$ cat config.mk
export PLATFORM = asap7
export DESIGN_NAME = clock_chain_ctrl
export DESIGN_NICKNAME = d
export VERILOG_FILES = /design/src/rtl/clock_chain_ctrl.sv
export SDC_FILE = /design/constraint.sdc
export NUM_CORES = 1
export LEC_CHECK = 0
export BUFFER_PORTS_ARGS = -buffer_cell BUFx2_ASAP7_75t_R
export CAP_MARGIN = 20
export CORE_UTILIZATION = 41
export CORNER = WC
export DETAILED_ROUTE_END_ITERATION = 10
export SYNTH_ARGS = -nofsm -noshare
export SYNTH_HDL_FRONTEND = slang
export SYNTH_SLANG_ARGS = --single-unit
$ cat constraint.sdc
# times in ps, capacitances in fF
create_clock -name clk -period 720 [get_ports clk]
set_clock_uncertainty 10 [all_clocks]
set_input_delay 36 -clock clk [delete_from_list [all_inputs] [get_ports clk]]
set_output_delay 36 -clock clk [all_outputs]
set_load 1 [all_outputs]
$ cat src/rtl/clock_chain_ctrl.sv
// Seconds/minutes/hours cascade with a button-driven time-set state machine.
// Optional display blink strobe in set modes: define CLOCK_CHAIN_BLINK_EN.
module clock_chain_ctrl #(
  parameter int unsigned SEC_MOD = 60,
  parameter int unsigned MIN_MOD = 60,
  parameter int unsigned HR_MOD  = 24,
  parameter int unsigned SW      = 6,
  parameter int unsigned HW      = 5
) (
  input  logic          clk,
  input  logic          reset,
  input  logic          tick,
  input  logic          btn_mode,
  input  logic          btn_up,
  input  logic          btn_down,
  output logic [SW-1:0] sec,
  output logic [SW-1:0] min,
  output logic [HW-1:0] hr,
  output logic [1:0]    mode,
  output logic          day_wrap,
  output logic          blink
);

  typedef enum logic [1:0] {
    RUN     = 2'd0,
    SET_HR  = 2'd1,
    SET_MIN = 2'd2
  } state_t;

  localparam logic [SW-1:0] SEC_MAX = SW'(SEC_MOD - 1);
  localparam logic [SW-1:0] MIN_MAX = SW'(MIN_MOD - 1);
  localparam logic [HW-1:0] HR_MAX  = HW'(HR_MOD - 1);

  state_t state;
  logic   step_up;
  logic   step_down;

  // A mode press suppresses up/down; pressing both together cancels out.
  assign step_up   = btn_up & ~btn_down & ~btn_mode;
  assign step_down = btn_down & ~btn_up & ~btn_mode;
  assign mode      = state;

  always_ff @(posedge clk or negedge reset) begin
    if (!reset) begin
      state    <= RUN;
      sec      <= '0;
      min      <= '0;
      hr       <= '0;
      day_wrap <= 1'b0;
    end else begin
      day_wrap <= 1'b0;
      case (state)
        RUN: begin
          if (tick) begin
            if (sec == SEC_MAX) begin
              sec <= '0;
              if (min == MIN_MAX) begin
                min <= '0;
                if (hr == HR_MAX) begin
                  hr       <= '0;
                  day_wrap <= 1'b1;
                end else begin
                  hr <= hr + 1'b1;
                end
              end else begin
                min <= min + 1'b1;
              end
            end else begin
              sec <= sec + 1'b1;
            end
          end
          if (btn_mode) state <= SET_HR;
        end
        SET_HR: begin
          if (btn_mode)       state <= SET_MIN;
          else if (step_up)   hr <= (hr == HR_MAX) ? '0 : hr + 1'b1;
          else if (step_down) hr <= (hr == '0) ? HR_MAX : hr - 1'b1;
        end
        SET_MIN: begin
          if (btn_mode) begin
            state <= RUN;
            sec   <= '0;
          end else if (step_up) begin
            min <= (min == MIN_MAX) ? '0 : min + 1'b1;
          end else if (step_down) begin
            min <= (min == '0) ? MIN_MAX : min - 1'b1;
          end
        end
        default: state <= RUN;
      endcase
    end
  end

`ifdef CLOCK_CHAIN_BLINK_EN
  // Any mode press lands in a fresh mode, so blink restarts from 0.
  always_ff @(posedge clk or negedge reset) begin
    if (!reset) begin
      blink <= 1'b0;
    end else if ((state == SET_HR || state == SET_MIN) && !btn_mode) begin
      if (tick) blink <= ~blink;
    end else begin
      blink <= 1'b0;
    end
  end
`else
  assign blink = 1'b0;
`endif

endmodule
==> results of run 1 <==
-- layout by cell type (no fill, tap or decap), drive strengths merged, types with 3 or more instances in the layout --
master,instances
AND2,10
AND3,8
AND4,3
AO21,10
AO22,3
AO221,3
AO32,3
BUF,31
DFFASRHQN,20
INV,26
NAND2,5
OA21,11
OA211,3
OAI21,3
OR2,3
OR3,12
OR4,9
OR5,4
TIEHI,20
XNOR2,9
-- state kept, by name, summed over array words and instances (netlist names) --
register / cells
min: 6
day_wrap: 1
sec: 6
mode: 2
hr: 5
-- worst max-delay path, stage by stage (launching register included) --
cell and delay (ps):
DFFASRHQNx1 157, INVx1 100, NAND2x1 72, OR3x1 73, AO22x2 56, XNOR2x1 31
-- cells in the mapped netlist (2+ instances only) --
master	count	area, um2
XNOR2x2	6	0.962
AND4x1	2	0.204
NAND2x1	3	0.262
DFFASRHQNx1	20	7.58
OAI22x1	2	0.292
XNOR2x1	3	0.525
AO221x1	2	0.292
NAND2x2	2	0.292
BUFx6f	5	0.729
OR2x2	3	0.262
OA31x2	2	0.437
AO22x2	2	0.292
OR3x1	8	0.700
NOR2x1	2	0.175
OR5x1	3	0.350
BUFx2	5	0.365
AO21x1	10	0.875
OA211x2	3	0.350
INVx1	22	0.962
INVx2	2	0.117
AND5x1	2	0.233
AND2x2	10	0.875
OAI21x1	3	0.350
OR3x2	3	0.306
AOI22x1	2	0.292
AOI21x1	2	0.233
OR4x1	8	0.816
AO32x1	3	0.350
AND3x1	7	0.612
OA21x2	11	1.12
AO211x2	2	0.467
-- cells by family after synthesis --
logic type | count (synthesis) | share of synthesized area [%]
and+or+nand+nor | 59 | 25.0
AOI/OAI and AO/OA | 47 | 25.1
buffers and inverters | 37 | 10.9
DFF | 20 | 32.4
xor gates and xnor gates | 9 | 6.35
other | 2 | 0.373
-- layer usage --
layer | vias to the layer above | global-route usage (%)
M7 | - | 0
M6 | 0 | 0
M5 | 0 | 1.63
M4 | 16 | 2.34
M3 | 100 | 13.0
M2 | 998 | 15.1
M1 | 673 | -
-- cell type report --
cell class | instances | area [um2]
fill | 307 | 27.7
multi-input combinational | 115 | 13.2
sequential | 20 | 7.58
timing repair buffer | 27 | 1.97
tap | 54 | 1.57
inverter | 26 | 1.37
tie | 21 | 0.919
clock buffer | 4 | 0.394
-- power by group --
group / leakage, nW / internal (mW) / switching [mW]
clock network: 6.13 / 0.00702 / 0.00857
logic: 216 / 0.0495 / 0.0413
registers: 45.0 / 0.0385 / 0.0205
-- final timing paths --
kind	start	end	slack, ps
max	mode[0]	hr[1]	190
min	btn_mode	mode[1]	8
max reg2reg	mode[0]	hr[1]	190
min reg2reg	hr[3]	hr[3]	79
max in group asynchronous	reset	mode[1]	651
min in group asynchronous	reset	hr[1]	9
-- what timing repair did --
| item | CTS | global route |
|---|---|---|
| hold endpoints to repair | 20 | 0 |
| resized for setup | 0 | 0 |
| setup buffers | 0 | 0 |
| hold buffers | 2 | 0 |
| setup endpoints to repair | 0 | 0 |
==> impl_metrics.json, run 1 <==
{
  "drt_first_iter_violations": 49,
  "ir_worst_vdd_v": 0.00113,
  "dp_hpwl_um": 353,
  "synthArstFlopShare_pct": 100,
  "placed_cells": 261,
  "track_usage_pct": 6.60,
  "hold_violations": 0,
  "grt.overflow.total": 0,
  "stdcell_count": 267,
  "h-tree-depth": 1,
  "fin_crit_sh_pct": 73.6,
  "place_area_um2": 26.5,
  "synth-seq-area-share_pct": 32.4,
  "synth-seq-cells": 20,
  "hold_ws_ps": 8.30,
  "hold_depth": 3,
  "dieArea_um2": 91.4,
  "total_power_mw": 0.166,
  "place.gp.congestion": 0.547,
  "grt_max_degree": 21,
  "reg2regPathDepth": 5,
  "worst_slew_pin_slew_ps": 201,
  "drt-pass1-iter-count": 3,
  "vias": 1787,
  "synth.distinct_cells": 45,
  "setup_slack_ps": 190,
  "cts_buffers": 3,
  "rsz0062_at_grt": "no",
  "max_freq_ghz": 1.89,
  "cts-root-buf": "BUFx2",
  "grt_pass1_wl_um": 767,
  "wl_m2_um": 178,
  "fp.dieH_um": 9.56,
  "via_per_inst": 6.69,
  "grt_pass1_vias": 1641,
  "pre_cts_ws_ps": 199,
  "cp.arrival_ps": 563,
  "powerDensity_mw_per_mm2": 6130,
  "start_util_pct": 42.8,
  "p_leak_nw": 267,
  "slew_viol_final": 0,
  "critPathMaxFanout": 13,
  "portBuffers": 25,
  "pin_count": 27,
  "routed_wl_um": 468,
  "ant_nets": 0,
  "final_core_util_pct": 49.4,
  "syn-instance-count": 174,
  "synthFlopType": "DFFASRHQNx1",
  "worstPathRequired_ps": 753,
  "antenna_cells": 0,
  "syn_area_um2": 23.4,
  "die_x_um": 9.56,
  "route.m4.wl_um": 42,
  "synthToLayoutAreaGrowth_pct": 15.3,
  "drc": 0,
  "clkTransAtPathRegs_ps": 59,
  "relSlewSlack_pct": 37.2,
  "clock_path_buffers": 2,
  "routedWlPerCell_um": 1.75,
  "nets": 220,
  "critPathLaunchType": "register",
  "cts_tree": "done",
  "setup-violations-final": 0,
  "yosys_warnings": 1,
  "m3_length_um": 236,
  "cp-end-kind": "register",
  "crit_type": "reg -> reg",
  "insertion_delay_ps": 71,
  "cts.sinks": 20,
  "rows": 27,
  "min_path_type": "in -> reg",
  "finalCriticalPeriod_ps": 530,
  "top_layer": "M5",
  "final_area_um2": 27.0,
  "drive_gt1_share_pct": 40.4,
  "status": "finished clean",
  "fin_setup_tns_ps": 0,
  "core_region_area_um2": 54.7,
  "avgSynthCellArea_um2": 0.135,
  "max_cap_viol_count": 0
}
Power figures use the tool's default switching activity.
==> run 2: changes to the inputs <==
==> constraint.sdc (replaced) <==
# times in ps, capacitances in fF
create_clock -name clk -period 445 [get_ports clk]
set_clock_uncertainty 10 [all_clocks]
set_input_delay 22.25 -clock clk [delete_from_list [all_inputs] [get_ports clk]]
set_output_delay 22.25 -clock clk [all_outputs]
set_load 1 [all_outputs]
==> run 2 against run 1 <==
  * The run now ends with hold timing unresolved
  * Largest power group unchanged
  * Clock-buffer cell count decreased by 1
  * Design area increased by 5.6%
  * Global-route usage increased by 0.37 points
  * Critical path depth unchanged
  * Sequential share of layout area decreased by 1.5 points
  * Non-clock buffer count increased by 22
  * Total power increased by 69%
==> impl_metrics.json, run 2 (synthesis gave the netlist of run 1 again) <==
{
  "worst_slew_pin_slew_ps": 138,
  "critPathLaunchType": "register",
  "via_per_inst": 6.52,
  "start_util_pct": 42.8,
  "ir_worst_vdd_v": 0.00218,
  "place.gp.congestion": 0.526,
  "setup-violations-final": 0,
  "reg_top3": "min x6, sec x6, hr x5",
  "total_power_mw": 0.280,
  "clkTransAtPathRegs_ps": 55,
  "dieArea_um2": 91.4,
  "finalCriticalPeriod_ps": 437,
  "place_area_um2": 27.8,
  "crit_type": "reg -> reg",
  "antenna_cells": 0,
  "path_cells": "OR4x1, OR3x2, OR4x2, OR4x1, INVx2",
  "cts_tree": "done",
  "vias": 1878,
  "final_area_um2": 28.5,
  "worstPathRequired_ps": 477,
  "cts-root-buf": "BUFx2",
  "track_usage_pct": 6.97,
  "ant_nets": 0,
  "cts_resized": 0,
  "hold_ws_ps": -1.42,
  "cp-end-kind": "register",
  "insertion_delay_ps": 69,
  "drive_gt1_share_pct": 45.7,
  "max_cap_viol_count": 0,
  "portBuffers": 25,
  "max_freq_ghz": 2.29,
  "routed_wl_um": 498,
  "cp.arrival_ps": 469,
  "grt_pass1_wl_um": 805,
  "pin_count": 27,
  "die_x_um": 9.56,
  "grt_pass1_vias": 1770,
  "slew_viol_final": 0,
  "violations": "hold timing",
  "worst-path-buf-inv": 1,
  "core_region_area_um2": 54.7,
  "synthToLayoutAreaGrowth_pct": 21.8,
  "grt.overflow.total": 0,
  "fp.dieH_um": 9.56,
  "critPathSlowestCell": "DFFASRHQNx1",
  "hold_violations": 8,
  "cts_buffers": 3,
  "nets": 242,
  "p_leak_nw": 291,
  "min_path_type": "in -> async",
  "final_common_cell": "BUFx2",
  "cts.sinks": 20,
  "relSlewSlack_pct": 56.9,
  "powerDensity_mw_per_mm2": 9820,
  "drt_first_iter_violations": 17,
  "fin_crit_sh_pct": 98.2,
  "h-tree-depth": 1,
  "max_stage_delay_ps": 109,
  "crit_family": "simple AND/OR/NAND/NOR gates",
  "final_core_util_pct": 52.1,
  "critPathMaxFanout": 7,
  "clock_path_buffers": 2,
  "drc": 0,
  "dp_hpwl_um": 386,
  "path_common_cell": "OR4x1",
  "drt-pass1-iter-count": 4,
  "layout_common_cells": "BUFx2 (50), INVx1 (22), DFFASRHQNx1 (20), TIEHIx1 (20), OA21x2 (11)",
  "routedWlPerCell_um": 1.73,
  "rows": 27,
  "rsz0062_at_grt": "yes",
  "status": "complete, but fails checks",
  "grt_max_degree": 21,
  "fillCellCount": 322
}
-- run 2: changes by cell type in the layout (fill, tap and decap cells not counted), sizes merged --
cell,previous run,this run
BUF,31,52
-- run 2: metal layers --
metal	part of all wire, %	up-vias	wire length, um	track usage [%]
M1	-	717	-	-
M2	37	1013	184	15.5
M3	51	131	254	14.1
M4	9.2	17	46	2.30
M5	2.4	0	12	1.92
M6	0	0	0	0
M7	0	-	0	0
-- run 2: area by class of cell --
type / count / area [um2] / area share [%]
Clock buffer: 3 / 0.219 / 0.766
Inverter: 26 / 1.37 / 4.80
Multi-Input combinational cell: 115 / 13.2 / 46.3
Sequential cell: 20 / 7.58 / 26.6
Tap cell: 54 / 1.57 / 5.52
Tie cell: 21 / 0.919 / 3.22
Timing Repair Buffer: 49 / 3.66 / 12.8
-- run 2: timing repair --
action	CTS	global route
endpoints found under the setup margin	0	4
setup buffers	0	4
hold buffers	3	0
endpoints found under the hold margin	21	0
-- run 2: worst reg2reg max path: stages (launching register included) --
cell	delay (ps)
DFFASRHQNx1	109
OR4x1	64
OR3x2	64
OR4x2	82
OR4x1	68
INVx2	13
-- run 2: where the power goes --
part	switching, mW	internal [mW]
registers	0.0141	0.0623
logic	0.0920	0.0935
clock network	0.0125	0.00548
total	0.119	0.161
-- run 2: worst paths after layout --
kind                            depth (start not counted)  slack (ps)   start       end
worst max-delay path                                    5           8  min[0]  day_wrap
worst min-delay path                                    3          -1   reset    min[2]
worst max register to register                          5           8  min[0]  day_wrap
worst min register to register                          1          83   hr[3]     hr[3]
max in group asynchronous                               3         386   reset    sec[2]
min in group clk                                        4          19    tick    sec[1]
-- run 2: per-stage QoR --
| step | setup WS (ps) | setup TNS [ps] | cells |
|---|---|---|---|
| after global placement | 19.9 | 0 | 278 |
| after global routing | -0.684 | -0.684 | 288 |
| final | 7.82 | 0 | 288 |
| after detailed placement | 14.7 | 0 | 278 |
| after CTS | 5.44 | 0 | 284 |
| after floorplan | -3.07 | -3.07 | 193 |
